==> src/rtl/pipeline_hazard_ctrl.sv <==
// pipeline_hazard_ctrl: stall/flush sequencer for a 5-stage RV32I pipeline
//   Inputs : clk, reset (async, active-high), ID source regs/uses, EX rd/load/branch,
//            MEM request/ready handshake.
//   Outputs: per-stage load enables and flushes (combinational from state + inputs),
//            sticky mem_timeout, perf counters stall_cycles / flush_count.
//   Macro  : PIPE_PERF_EN builds the perf counters; otherwise they read 0.
module pipeline_hazard_ctrl #(
    parameter int MEM_TIMEOUT = 64,
    parameter int CNT_W       = 8
) (
    input  logic        clk,
    input  logic        reset,
    input  logic [4:0]  id_rs1,
    input  logic [4:0]  id_rs2,
    input  logic        id_use_rs1,
    input  logic        id_use_rs2,
    input  logic [4:0]  ex_rd,
    input  logic        ex_mem_read,
    input  logic        ex_branch_taken,
    input  logic        mem_req,
    input  logic        mem_ready,
    output logic        pc_en,
    output logic        ifid_en,
    output logic        ifid_flush,
    output logic        idex_en,
    output logic        idex_flush,
    output logic        exmem_en,
    output logic        memwb_en,
    output logic        mem_timeout,
    output logic [31:0] stall_cycles,
    output logic [31:0] flush_count
);
    typedef enum logic [1:0] {RUN, MEM_WAIT, ERROR} state_t;
    localparam logic [CNT_W-1:0] TIMEOUT = CNT_W'(MEM_TIMEOUT);
    state_t           r_state;
    logic [CNT_W-1:0] r_cnt;
    logic             r_flush_pending;
    logic             w_freeze, w_load_use, w_do_flush, w_err, w_timeout_hit;
    logic [CNT_W-1:0] w_cnt_next;
    assign w_freeze   = mem_req & ~mem_ready;
    assign w_load_use = ex_mem_read & (ex_rd != 5'd0) &
                        ((id_use_rs1 & (id_rs1 == ex_rd)) | (id_use_rs2 & (id_rs2 == ex_rd)));
    assign w_do_flush = ex_branch_taken | r_flush_pending;
    assign w_err      = (r_state == ERROR);
    // The first freeze cycle seen from RUN already counts as one.
    assign w_cnt_next    = (r_state == RUN) ? CNT_W'(1) : (&r_cnt ? r_cnt : r_cnt + 1'b1);
    assign w_timeout_hit = (MEM_TIMEOUT != 0) && (w_cnt_next >= TIMEOUT);
    // Order: pc_en, ifid_en, ifid_flush, idex_en, idex_flush, exmem_en, memwb_en, mem_timeout
    always_comb begin
        {pc_en, ifid_en, ifid_flush, idex_en, idex_flush, exmem_en, memwb_en, mem_timeout} =
            reset      ? 8'b0010_1000 :
            w_err      ? 8'b0000_0001 :
            w_freeze   ? 8'b0000_0000 :
            w_do_flush ? 8'b1111_1110 :
            w_load_use ? 8'b0001_1110 :
                         8'b1101_0110;
    end
    always_ff @(posedge clk or posedge reset) begin
        if (reset) begin
            r_state         <= RUN;
            r_cnt           <= '0;
            r_flush_pending <= 1'b0;
        end else if (!w_err) begin
            if (w_freeze) begin
                r_cnt   <= w_cnt_next;
                r_state <= w_timeout_hit ? ERROR : MEM_WAIT;
                if (ex_branch_taken) r_flush_pending <= 1'b1;
            end else begin
                // Any pending flush is applied this cycle, so it can be dropped.
                r_cnt           <= '0;
                r_state         <= RUN;
                r_flush_pending <= 1'b0;
            end
        end
    end
`ifdef PIPE_PERF_EN
    logic [31:0] r_stall_cycles, r_flush_count;
    logic        w_apply_flush;
    assign w_apply_flush = ~w_err & ~w_freeze & w_do_flush;
    always_ff @(posedge clk or posedge reset) begin
        if (reset) begin
            r_stall_cycles <= '0;
            r_flush_count  <= '0;
        end else begin
            if (!pc_en) r_stall_cycles <= r_stall_cycles + 32'd1;
            if (w_apply_flush) r_flush_count <= r_flush_count + 32'd1;
        end
    end
    assign stall_cycles = r_stall_cycles;
    assign flush_count  = r_flush_count;
`else
    assign stall_cycles = '0;
    assign flush_count  = '0;
`endif
endmodule
==> config.mk <==
export PLATFORM = ihp-sg13g2
export DESIGN_NAME = pipeline_hazard_ctrl
export DESIGN_NICKNAME = d
export VERILOG_FILES = /design/src/rtl/pipeline_hazard_ctrl.sv
export SDC_FILE = /design/constraint.sdc
export NUM_CORES = 1
export LEC_CHECK = 0
export ABC_CLOCK_PERIOD_IN_PS = 1700
export BUFFER_PORTS_ARGS = -buffer_cell sg13g2_buf_2
export CAP_MARGIN = 20
export CORE_UTILIZATION = 44
export DETAILED_ROUTE_END_ITERATION = 16
export GPL_TIMING_DRIVEN = 0
export PLACE_DENSITY = 0.84
export SYNTH_ARGS = -nofsm -noshare
export SYNTH_HDL_FRONTEND = slang
export SYNTH_SLANG_ARGS = --single-unit
==> constraint.sdc <==
create_clock -name clk -period 1.7 [get_ports clk]
set_input_delay 0.085 -clock clk [delete_from_list [all_inputs] [get_ports clk]]
set_output_delay 0.085 -clock clk [all_outputs]
set_load 0.005 [all_outputs]
==> impl_metrics.sql, run 1 <==
INSERT INTO impl_metrics (metric_group, metric, value, unit) VALUES
('floorplan', 'fp.dieW', '99.2', 'µm'),
('min_path', 'hold_critical_path_endpoint', 'r_flush_pending', ''),
('critical_path', 'rr_worst_depth', '4', ''),
('clock_tree', 'clkSlewWorstSetupHoldPaths', '0.06', 'ns'),
('detailed_routing', 'routedLengthmetal2', '2840', 'µm'),
('timing', 'timing.clock.skew', '0.00587', 'ns'),
('critical_path', 'setup.worst_path.class', 'register to register', ''),
('critical_path', 'startpoint_type', 'register', ''),
('yosys', 'synth_xor_area_share', '8.00', '%'),
('clock_tree', 'max-clock-path-buffers', '2', ''),
('floorplan', 'io_pins', '95', ''),
('timing', 'setup_violations', '0', ''),
('place', 'post_dp_cell_area', '2570', 'µm²'),
('yosys', 'synth_cells', '156', ''),
('critical_path', 'timing.critical_path.cells', 'and3_2, and4_2, nand3_1, a221oi_1', ''),
('floorplan', 'die-area', '9840', 'µm²'),
('power', 'power.internal', '428', 'µW'),
('floorplan', 'initial_utilization', '47.0', '%'),
('critical_path', 'max_stage_delay_on_crit_path', '0.27', 'ns'),
('critical_path', 'worst-endpoint-arrival', '1.32', 'ns'),
('flow_run', 'maxCapViolations', '0', ''),
('timing', 'grt_setup_unrepaired', 'false', ''),
('place', 'port_buffers', '30', ''),
('critical_path', 'worst_r2r_startpoint', 'r_cnt[0]', ''),
('layout', 'nFillCells', '225', ''),
('layout', 'area_delta_synth_final', '43.6', '%'),
('detailed_routing', 'routed_wirelength', '4880', 'µm'),
('clock_tree', 'cts_made_buffers', '3', ''),
('clock_tree', 'number_of_buffers_added_for_setup_after_cts', '0', ''),
('grt', 'largest_net_degree_at_the_start_of_global_routing', '9', ''),
('timing', 'post-route-period-util', '76.9', '%'),
('floorplan', 'die_height', '99.2', 'µm'),
('clock_tree', 'clock_tree.root_cell', 'sg13g2_buf_2', ''),
('clock_tree', 'cts.repair.resized', '0', ''),
('grt', 'globalRouteTotalUtil', '6.90', '%'),
('detailed_routing', 'route.detailed.vias_per_inst', '3.99', ''),
('power', 'irDropWorstVdd', '3.19', 'mV'),
('layout', 'area.sequential', '539', 'µm²'),
('yosys', 'post_synth_mux_area_share', '0', '%'),
('place', 'finalWeightedCongestion', '0.554', ''),
('detailed_routing', 'drc', '0', ''),
('outcome', 'run_status', 'completed', ''),
('grt', 'grt_antenna_before_repair', '0', ''),
('layout', 'final_cell_mix', '73 x sg13g2_buf_1, 64 x sg13g2_tielo, 33 x sg13g2_buf_2, 11 x sg13g2_dfrbpq_1, 10 x sg13g2_a21oi_1', ''),
('power', 'static_leakage', '0.0854', 'µW'),
('power', 'power_density', '206', 'nW/µm²'),
('timing', 'tightest_slew', '0.357', 'ns'),
('layout', 'final_area', '2610', 'µm²'),
('floorplan', 'nWellTaps', '0', ''),
('power', 'power.share.combinational', '19.1', '%'),
('power', 'power.share.sequential', '63.9', '%'),
('power', 'netSwitchingFraction', '20.1', '%'),
('timing', 'max_freq', '765', 'MHz'),
('yosys', 'postSynthRegisterBits', '11', ''),
('grt', 'grt_pass1_vias', '1029', ''),
('min_path', 'min-delay-start', 'ex_branch_taken', ''),
('detailed_routing', 'ant_nets', '0', ''),
('clock_tree', 'clock_tree.htree_level_count', '1', ''),
('layout', 'multiInputGateArea', '751', 'µm²'),
('timing', 'timing.final.max_slew_violations', '0', ''),
('critical_path', 'timing.rr.end', 'r_cnt[0]', ''),
('yosys', 'ys.warnings.count', '1', ''),
('power', 'clkPwrFrac', '17.0', '%'),
('yosys', 'synth_compound_gate_area_share', '14.3', '%'),
('place', 'hpwlAfterDp', '4230', 'µm'),
('critical_path', 'required', '1.72', 'ns'),
('clock_tree', 'cts_sinks', '11', ''),
('critical_path', 'endpoint_kind', 'register', ''),
('critical_path', 'crit_path_top_delay_cell', 'sg13g2_dfrbpq_1', ''),
('floorplan', 'placementRows', '16', ''),
('grt', 'wire_length_of_the_first_global_routing_pass', '7190', 'µm');
==> stage by stage <==
step / hold WS (ns) / utilization (%) / instances / power [µW] / worst slack [ns]
4_1_cts: 0.121 / 67.5 / 257 / 528 / 0.411
3_3_place_gp: 0.291 / 65.9 / 249 / 437 / 0.478
2_1_floorplan: 0.197 / - / 219 / 411 / 0.627
6_report: 0.118 / 67.5 / 257 / 536 / 0.393
3_5_place_dp: 0.294 / 66.6 / 253 / 440 / 0.448
5_1_grt: 0.118 / 67.5 / 257 / 563 / 0.233
==> Yosys cell counts, drive strengths merged <==
cell type	number	area [µm²]
nor3	2	18.1
and2	5	45.4
xnor2	2	29.0
xor2	8	116
or4	1	14.5
nand3b	2	25.4
nand3	2	18.1
nand2	3	21.8
and3	2	25.4
nand2b	8	72.6
inv	3	16.3
nor4	3	32.7
a21o	4	50.8
dfrbpq	11	539
a221oi	1	14.5
nor2	4	29.0
tielo	1	7.26
nor2b	3	27.2
and4	1	16.3
buf	69	501
o21ai	9	81.6
a21oi	10	90.7
a22oi	2	21.7
==> worst max path at each step <==
stage	start	endpoint	slack, ns	cells past startpoint
after floorplan	r_cnt[0]	r_cnt[0]	0.63	4
after global placement	r_cnt[0]	r_cnt[0]	0.48	4
after global routing	r_state[0]	pc_en	0.23	5
after detailed placement	r_cnt[0]	r_cnt[0]	0.45	4
final	r_cnt[0]	r_cnt[0]	0.39	4
after CTS	r_state[0]	pc_en	0.41	5
==> flip-flops by register name, summed over array words and instances (netlist names) <==
| register | count |
|---|---|
| r_cnt | 8 |
| r_state | 2 |
| r_flush_pending | 1 |
==> layer usage <==
metal | GRT usage, % | vias up | share of wire [%]
Metal5 | 0 | - | 0
Metal4 | 0 | 0 | 2.3
Metal3 | 10.0 | 20 | 40
Metal2 | 18.6 | 414 | 58
Metal1 | - | 591 | -
==> kinds of logic after synthesis <==
kind of cell / after synthesis
buffers and inverters: 72
AND/OR/NAND/NOR: 36
AO/OA/AOI/OAI: 26
flip-flops: 11
XOR/XNOR: 10
other: 1
==> power groups by stage <==
stage,logic [µW],clock network (µW),registers (µW)
after floorplan,62.6,0,348
after global placement,88.4,0,349
after detailed placement,91.7,0,349
after CTS,92.4,93.3,342
after global routing,116,105,341
final,102,91.3,342
==> critical path, delay by kind of cell, from the launching register on <==
| family | cells | cell delay [ns] |
|---|---|---|
| simple gates | 3 | 0.69 |
| compound gates | 1 | 0.20 |
| flops | 1 | 0.27 |
==> layout make-up <==
class / count / area share, %
buffer: 69 / 19.2
tie: 64 / 17.8
inverter: 3 / 0.627
clock buffer: 3 / 1.04
multi-input combinational: 72 / 28.8
sequential: 11 / 20.7
timing repair buffer: 34 / 11.6
clock inverter: 1 / 0.209
No activity file was read; power rests on OpenSTA's default activity.
==> inputs of run 2 (changes only) <==
==> config.mk (replaced) <==
export PLATFORM = ihp-sg13g2
export DESIGN_NAME = pipeline_hazard_ctrl
export DESIGN_NICKNAME = d
export VERILOG_FILES = /design/src/rtl/pipeline_hazard_ctrl.sv
export SDC_FILE = /design/constraint.sdc
export NUM_CORES = 1
export LEC_CHECK = 0
export ABC_AREA = 1
export ABC_CLOCK_PERIOD_IN_PS = 1400
export BUFFER_PORTS_ARGS = -buffer_cell sg13g2_buf_2
export CAP_MARGIN = 20
export CORE_UTILIZATION = 43
export DETAILED_ROUTE_END_ITERATION = 16
export GPL_TIMING_DRIVEN = 0
export PLACE_DENSITY = 0.8
export SYNTH_ARGS = -nofsm -noshare
export SYNTH_HDL_FRONTEND = slang
export SYNTH_SLANG_ARGS = --single-unit
==> constraint.sdc (replaced) <==
create_clock -name clk -period 1.4 [get_ports clk]
set_input_delay 0.07 -clock clk [delete_from_list [all_inputs] [get_ports clk]]
set_output_delay 0.07 -clock clk [all_outputs]
set_load 0.005 [all_outputs]
==> impl_metrics.sql, run 2 <==
INSERT INTO impl_metrics (metric_group, metric, value, unit) VALUES
('layout', 'num-nets-final', '321', ''),
('clock_tree', 'clkSlewWorstSetupHoldPaths', '0.06', 'ns'),
('critical_path', 'startpoint_type', 'register', ''),
('floorplan', 'nWellTaps', '0', ''),
('timing', 'post-route-min-period', '1.17', 'ns'),
('power', 'irDropWorstVdd', '0.936', 'mV'),
('layout', 'antennaDiodeCount', '0', ''),
('critical_path', 'critPathMostFrequentCell', 'sg13g2_nand2_1', ''),
('timing', 'timing.clock.skew', '0.00325', 'ns'),
('layout', 'final_cell_mix', '71 x sg13g2_buf_1, 64 x sg13g2_tielo, 51 x sg13g2_nand2_1, 33 x sg13g2_buf_2, 21 x sg13g2_inv_1', ''),
('clock_tree', 'max-clock-path-buffers', '2', ''),
('layout', 'final_area', '2760', 'µm²'),
('critical_path', 'ff2ff_setup_slack', '0.23', 'ns'),
('outcome', 'run_status', 'completed', ''),
('layout', 'final_layout_size_suffix_gt1_share', '11.8', '%'),
('critical_path', 'endpoint_kind', 'register', ''),
('yosys', 'synthFlopType', 'sg13g2_dfrbpq_1', ''),
('place', 'port_buffers', '30', ''),
('critical_path', 'setup.worst_path.class', 'register to register', ''),
('timing', 'post-route-period-util', '83.6', '%'),
('min_path', 'hold_critical_path_endpoint', 'r_flush_pending', ''),
('critical_path', 'cpLargestDelayFamily', 'simple AND/OR/NAND/NOR gates', ''),
('detailed_routing', 'via_count', '1114', ''),
('floorplan', 'die-area', '10500', 'µm²'),
('critical_path', 'worst-endpoint-arrival', '1.22', 'ns'),
('timing', 'timing.final.max_slew_violations', '0', ''),
('floorplan', 'die_height', '103', 'µm'),
('clock_tree', 'clock_tree.root_cell', 'sg13g2_buf_2', ''),
('detailed_routing', 'routed_wirelength', '4630', 'µm'),
('clock_tree', 'clock_tree.htree_level_count', '1', ''),
('timing', 'tightest_slew', '0.324', 'ns'),
('critical_path', 'timing.rr.end', 'r_cnt[5]', ''),
('grt', 'grt_antenna_before_repair', '0', ''),
('yosys', 'combined_area_of_all_synthesized_cells', '1960', 'µm²'),
('floorplan', 'placementRows', '17', ''),
('min_path', 'hold-path-cell-count', '3', ''),
('clock_tree', 'cts_made_buffers', '3', ''),
('timing', 'grt_setup_unrepaired', 'false', ''),
('layout', 'commonest_non_fill_non_tap_cell_in_the_layout', 'sg13g2_buf_1', ''),
('critical_path', 'crit_path_top_delay_cell', 'sg13g2_dfrbpq_1', ''),
('timing', 'setup_total_negative_slack', '0', 'ns'),
('yosys', 'synth_most_common_cell', 'sg13g2_buf_1', ''),
('critical_path', 'worstSetupStartpoint', 'r_cnt[0]', ''),
('critical_path', 'worst_r2r_startpoint', 'r_cnt[0]', ''),
('yosys', 'postSynthRegisterBits', '11', ''),
('detailed_routing', 'drc', '0', ''),
('flow_run', 'maxCapViolations', '0', ''),
('floorplan', 'fp.dieW', '103', 'µm'),
('critical_path', 'required', '1.45', 'ns'),
('detailed_routing', 'ant_nets', '0', ''),
('clock_tree', 'clock_network_latency_to_the_later_pin_of_the_worst_skew_pair', '0.16', 'ns'),
('power', 'power_density', '248', 'nW/µm²'),
('clock_tree', 'cts.repair.resized', '0', ''),
('detailed_routing', 'route.detailed.vias_per_inst', '3.75', ''),
('grt', 'wire_length_of_the_first_global_routing_pass', '7120', 'µm'),
('layout', 'area_delta_synth_final', '40.7', '%'),
('place', 'post_dp_cell_area', '2710', 'µm²'),
('clock_tree', 'cts_sinks', '11', ''),
('yosys', 'synth.lib_cells_used.distinct', '19', ''),
('min_path', 'hold_class', 'input pin to register', ''),
('layout', 'fin_cells', '297', ''),
('detailed_routing', 'wl_per_cell', '15.6', 'µm'),
('layout', 'largest_register_ff_count', '8', ''),
('detailed_routing', 'first_pass_iters', '4', ''),
('detailed_routing', 'initialDrtViolationCount', '63', ''),
('timing', 'report.final.hold_viol_count', '0', ''),
('grt', 'global_route.overflow_total', '0', ''),
('timing', 'setup_violations', '0', ''),
('critical_path', 'timing.critical_path.cells', 'nand3_1, nor3_2, nand4_1, buf_4, nand2_1, nand2_1, nand2_1', ''),
('power', 'total_power', '686', 'µW'),
('layout', 'finish.utilization', '63.9', '%'),
('yosys', 'synthTopCellsByArea', 'sg13g2_dfrbpq_1 27%, sg13g2_buf_1 25%, sg13g2_nand2_1 19%', ''),
('timing', 'max_freq', '854', 'MHz'),
('place', 'hpwlAfterDp', '4180', 'µm'),
('yosys', 'netlist.top_cell.by_area', 'sg13g2_dfrbpq_1', ''),
('floorplan', 'io_pins', '95', ''),
('grt', 'globalRouteTotalUtil', '6.06', '%'),
('floorplan', 'initial_utilization', '45.5', '%'),
('yosys', 'synth_top_cell_area_share', '27.4', '%'),
('yosys', 'sequential_element_share_of_the_synthesized_area', '27.4', '%'),
('critical_path', 'worst-path-buf-inv', '1', ''),
('layout', 'largest_register', 'r_cnt', ''),
('critical_path', 'critical_path_peak_fanout', '6', ''),
('yosys', 'synth_common_cells', '68 x sg13g2_buf_1, 51 x sg13g2_nand2_1, 20 x sg13g2_inv_1', ''),
('timing', 'fanout_violations', '0', ''),
('clock_tree', 'number_of_buffers_added_for_setup_after_cts', '0', ''),
('yosys', 'ys.warnings.count', '1', ''),
('yosys', 'synthesis.area_per_instance', '10.0', 'µm²'),
('floorplan', 'core_area', '4320', 'µm²'),
('critical_path', 'rr_worst_depth', '7', ''),
('power', 'static_leakage', '0.103', 'µW'),
('critical_path', 'max_stage_delay_on_crit_path', '0.25', 'ns'),
('place', 'finalWeightedCongestion', '0.575', ''),
('layout', 'biggestRegsByFlops', 'r_cnt: 8 flops, r_state: 2 flops, r_flush_pending: 1 flops', ''),
('place', 'placedCellCount', '292', ''),
('grt', 'grt_pass1_vias', '1109', ''),
('clock_tree', 'ctsHoldBuffers', '0', ''),
('timing', 'timing.max_slew.rel_slack', '87.1', '%'),
('yosys', 'synth_cells', '196', ''),
('grt', 'largest_net_degree_at_the_start_of_global_routing', '9', ''),
('clock_tree', 'tritoncts', 'built', ''),
('min_path', 'min-delay-start', 'ex_branch_taken', '');
-- run 2: cell count changes after synthesis, sizes merged, moves of 3 or more --
cell / change
nand3: +3
inv: +17
nand2b: -3
o21ai: -6
a21o: -3
nor2: +7
xor2: -4
a21oi: -7
nand2: +48
and2: -5
-- run 2: cells by family after synthesis --
kind of cell | share of synthesized area, %
buffers and inverters | 30.7
AOI/OAI and AO/OA | 3.97
xor gates and xnor gates | 5.18
DFF | 27.4
and+or+nand+nor | 32.3
other | 0.370
-- run 2: power breakdown --
group | internal [µW] | switching [µW]
registers | 427 | 3.30
clock network | 44.9 | 63.2
logic | 70.9 | 76.4
total | 543 | 143
-- run 2: worst max path at each step --
stage	end	cells after the start
after global placement	r_cnt[0]	6
after global routing	idex_flush	6
final	r_cnt[5]	7
after detailed placement	r_cnt[5]	6
after floorplan	r_cnt[0]	6
after CTS	r_cnt[5]	6
-- run 2: final cells by class --
| type | instances | area, µm² |
|---|---|---|
| Fill cell | 265 | 1560 |
| Clock buffer | 3 | 27.2 |
| Timing Repair Buffer | 34 | 308 |
| Sequential cell | 11 | 539 |
| Multi-Input combinational cell | 96 | 815 |
| Tie cell | 64 | 464 |
| Inverter | 20 | 109 |
| Clock inverter | 1 | 5.44 |
| Buffer | 68 | 494 |
-- run 2: stage by stage --
stage / setup slack (ns) / hold slack, ns
6_report: 0.229 / 0.0820
3_5_place_dp: 0.138 / 0.254
4_1_cts: 0.111 / 0.0808
2_1_floorplan: 0.354 / 0.167
5_1_grt: 0.107 / 0.0861
3_3_place_gp: 0.144 / 0.255
-- run 2: layer usage --
metal,vias to the layer above,GRT usage [%],wire [µm]
Metal2,426,16.3,2610
Metal5,-,0,0
Metal4,0,0,53
Metal1,674,-,-
Metal3,14,8.94,1960
-- run 2: tightest hold or removal path, cell delays in order --
cell and delay (ns):
sg13g2_buf_2 0.05, sg13g2_nor2_1 0.03, sg13g2_a21oi_1 0.03
==> inputs of run 3 (changes only) <==
==> config.mk (replaced) <==
export PLATFORM = ihp-sg13g2
export DESIGN_NAME = pipeline_hazard_ctrl
export DESIGN_NICKNAME = d
export VERILOG_FILES = /design/src/rtl/pipeline_hazard_ctrl.sv
export SDC_FILE = /design/constraint.sdc
export NUM_CORES = 1
export LEC_CHECK = 0
export ABC_AREA = 0
export ABC_CLOCK_PERIOD_IN_PS = 900
export BUFFER_PORTS_ARGS = -buffer_cell sg13g2_buf_2
export CAP_MARGIN = 20
export CORE_UTILIZATION = 37
export DETAILED_ROUTE_END_ITERATION = 16
export GPL_TIMING_DRIVEN = 0
export PLACE_DENSITY = 0.75
export SYNTH_ARGS = -nofsm -noshare
export SYNTH_HDL_FRONTEND = slang
export SYNTH_SLANG_ARGS = --single-unit
==> constraint.sdc (replaced) <==
create_clock -name clk -period 0.9 [get_ports clk]
set_input_delay 0.045 -clock clk [delete_from_list [all_inputs] [get_ports clk]]
set_output_delay 0.045 -clock clk [all_outputs]
set_load 0.005 [all_outputs]
==> impl_metrics.sql, run 3 (synthesized netlist as in run 1, its figures left out) <==
INSERT INTO impl_metrics (metric_group, metric, value, unit) VALUES
('layout', 'commonest_non_fill_non_tap_cell_in_the_layout', 'sg13g2_buf_1', ''),
('detailed_routing', 'routed_wirelength', '5280', 'µm'),
('detailed_routing', 'wl_per_cell', '19.5', 'µm'),
('layout', 'biggestRegsByFlops', 'r_cnt: 8 flops, r_state: 2 flops, r_flush_pending: 1 flops', ''),
('clock_tree', 'cts_sinks', '11', ''),
('layout', 'area_delta_synth_final', '58.1', '%'),
('floorplan', 'placementRows', '18', ''),
('place', 'hpwlAfterDp', '4130', 'µm'),
('critical_path', 'startpoint_type', 'register', ''),
('timing', 'grt_setup_unrepaired', 'true', ''),
('place', 'port_buffers', '30', ''),
('min_path', 'hold_class', 'input pin to register', ''),
('timing', 'report.final.hold_viol_count', '0', ''),
('critical_path', 'required', '0.95', 'ns'),
('detailed_routing', 'wl_metal3', '2140', 'µm'),
('floorplan', 'die-area', '11000', 'µm²'),
('timing', 'max_freq', '970', 'MHz'),
('place', 'finalWeightedCongestion', '0.589', ''),
('floorplan', 'io_pins', '95', ''),
('layout', 'final_layout_size_suffix_gt1_share', '21.4', '%'),
('flow_run', 'maxCapViolations', '0', ''),
('grt', 'wire_length_of_the_first_global_routing_pass', '7240', 'µm'),
('critical_path', 'setup.worst_path.class', 'register to register', ''),
('detailed_routing', 'first_pass_iters', '4', ''),
('floorplan', 'fp.dieW', '105', 'µm'),
('clock_tree', 'clock_tree.htree_level_count', '1', ''),
('timing', 'hold_ws', '0.0840', 'ns'),
('floorplan', 'nWellTaps', '0', ''),
('grt', 'global_route.overflow_total', '0', ''),
('detailed_routing', 'via_count', '1105', ''),
('floorplan', 'core_area', '4740', 'µm²'),
('clock_tree', 'ctsHoldBuffers', '0', ''),
('outcome', 'violations_in_the_final_reports', 'setup timing', ''),
('clock_tree', 'clock_network_latency_to_the_later_pin_of_the_worst_skew_pair', '0.17', 'ns'),
('timing', 'setup_violations', '12', ''),
('layout', 'num-nets-final', '295', ''),
('layout', 'final_cell_mix', '80 x sg13g2_buf_1, 64 x sg13g2_tielo, 33 x sg13g2_buf_2, 9 x sg13g2_o21ai_1', ''),
('grt', 'largest_net_degree_at_the_start_of_global_routing', '9', ''),
('layout', 'fin_cells', '271', ''),
('clock_tree', 'clkSlewWorstSetupHoldPaths', '0.04', 'ns'),
('clock_tree', 'tritoncts', 'built', ''),
('timing', 'fanout_violations', '0', ''),
('detailed_routing', 'routedLengthmetal2', '2990', 'µm'),
('clock_tree', 'cts_made_buffers', '3', ''),
('power', 'total_power', '1090', 'µW'),
('grt', 'globalRouteTotalUtil', '6.08', '%'),
('floorplan', 'initial_utilization', '38.3', '%'),
('power', 'irDropWorstVdd', '3.52', 'mV'),
('detailed_routing', 'ant_nets', '0', ''),
('timing', 'timing.clock.skew', '0.00197', 'ns'),
('layout', 'largest_register_ff_count', '8', ''),
('floorplan', 'die_height', '105', 'µm'),
('timing', 'tightest_slew', '0.217', 'ns'),
('critical_path', 'critical_path_peak_fanout', '4', ''),
('detailed_routing', 'routed-wl-metal4', '146', 'µm'),
('timing', 'timing.max_slew.rel_slack', '91.3', '%'),
('clock_tree', 'clock_tree.root_cell', 'sg13g2_buf_4', ''),
('detailed_routing', 'route.detailed.vias_per_inst', '4.08', ''),
('detailed_routing', 'initialDrtViolationCount', '68', ''),
('grt', 'grt_pass1_vias', '1066', ''),
('timing', 'post-route-period-util', '115', '%'),
('clock_tree', 'max-clock-path-buffers', '2', ''),
('timing', 'setup_ws', '-0.131', 'ns'),
('layout', 'antennaDiodeCount', '0', ''),
('timing', 'timing.final.max_slew_violations', '0', ''),
('power', 'power_density', '379', 'nW/µm²'),
('layout', 'largest_register', 'r_cnt', ''),
('timing', 'post-route-min-period', '1.03', 'ns'),
('power', 'static_leakage', '0.133', 'µW'),
('outcome', 'run_status', 'finished, violations left', ''),
('critical_path', 'endpoint_kind', 'register', ''),
('grt', 'grt_antenna_before_repair', '0', ''),
('critical_path', 'worst-endpoint-arrival', '1.08', 'ns'),
('place', 'placedCellCount', '253', ''),
('place', 'dp_worst_setup_slack', '-0.261', 'ns'),
('detailed_routing', 'drc', '0', '');
==> run 3: cell type report <==
type                    count  area, µm²
clock inverters             1       5.44
repair buffers             48        464
flip-flops and latches     11        546
plain buffers              69        501
inverters                   3       16.3
clock buffers               3       43.5
fillers                   254       1870
tie cells                  64        464
multi-input cells          72        827
==> run 3: path summary, 6_finish.rpt <==
check                           startpoint               to  slack [ns]  cells past startpoint
max in group asynchronous            reset       r_state[1]        0.51                      3
min                        ex_branch_taken  r_flush_pending        0.08                      3
max                               r_cnt[1]         r_cnt[6]       -0.13                      7
min reg2reg                r_flush_pending  r_flush_pending        0.32                      2
min in group asynchronous            reset         r_cnt[7]        0.27                      3
max reg2reg                       r_cnt[1]         r_cnt[6]       -0.13                      7
==> run 3: worst max-delay path, stage by stage (launching register included) <==
cell and delay (ns):
sg13g2_dfrbpq_2 0.19, sg13g2_and3_2 0.15, sg13g2_and4_2 0.18, sg13g2_buf_2 0.09
sg13g2_buf_8 0.07, sg13g2_nand2_1 0.05, sg13g2_o21ai_1 0.10, sg13g2_a21oi_1 0.08
==> run 3: stage by stage <==
step / util (%) / area [µm²] / TNS, ns
after floorplan: - / 2270 / -0.590
after global placement: 53.8 / 2550 / -1.60
after detailed placement: 54.4 / 2570 / -1.69
after CTS: 59.0 / 2790 / -0.387
after global routing: 60.6 / 2870 / -1.79
final: 60.6 / 2870 / -0.903
==> run 3: timing repair <==
item | 4_1_cts | 5_1_grt
pin swaps | 6 | 11
resized for setup | 18 | 4
endpoints found under the setup margin | 16 | 16
setup buffers | 10 | 4
==> run 3: metal layers <==
metal	track usage, %	part of all wire, %
Metal5	0	0
Metal4	0.0447	2.8
Metal2	15.8	57
Metal3	9.32	41
==> run 3: power breakdown <==
| group | switching (µW) | internal (µW) |
|---|---|---|
| clock | 105 | 126 |
| sequential | 0.732 | 650 |
| combinational | 105 | 102 |
| total | 211 | 878 |
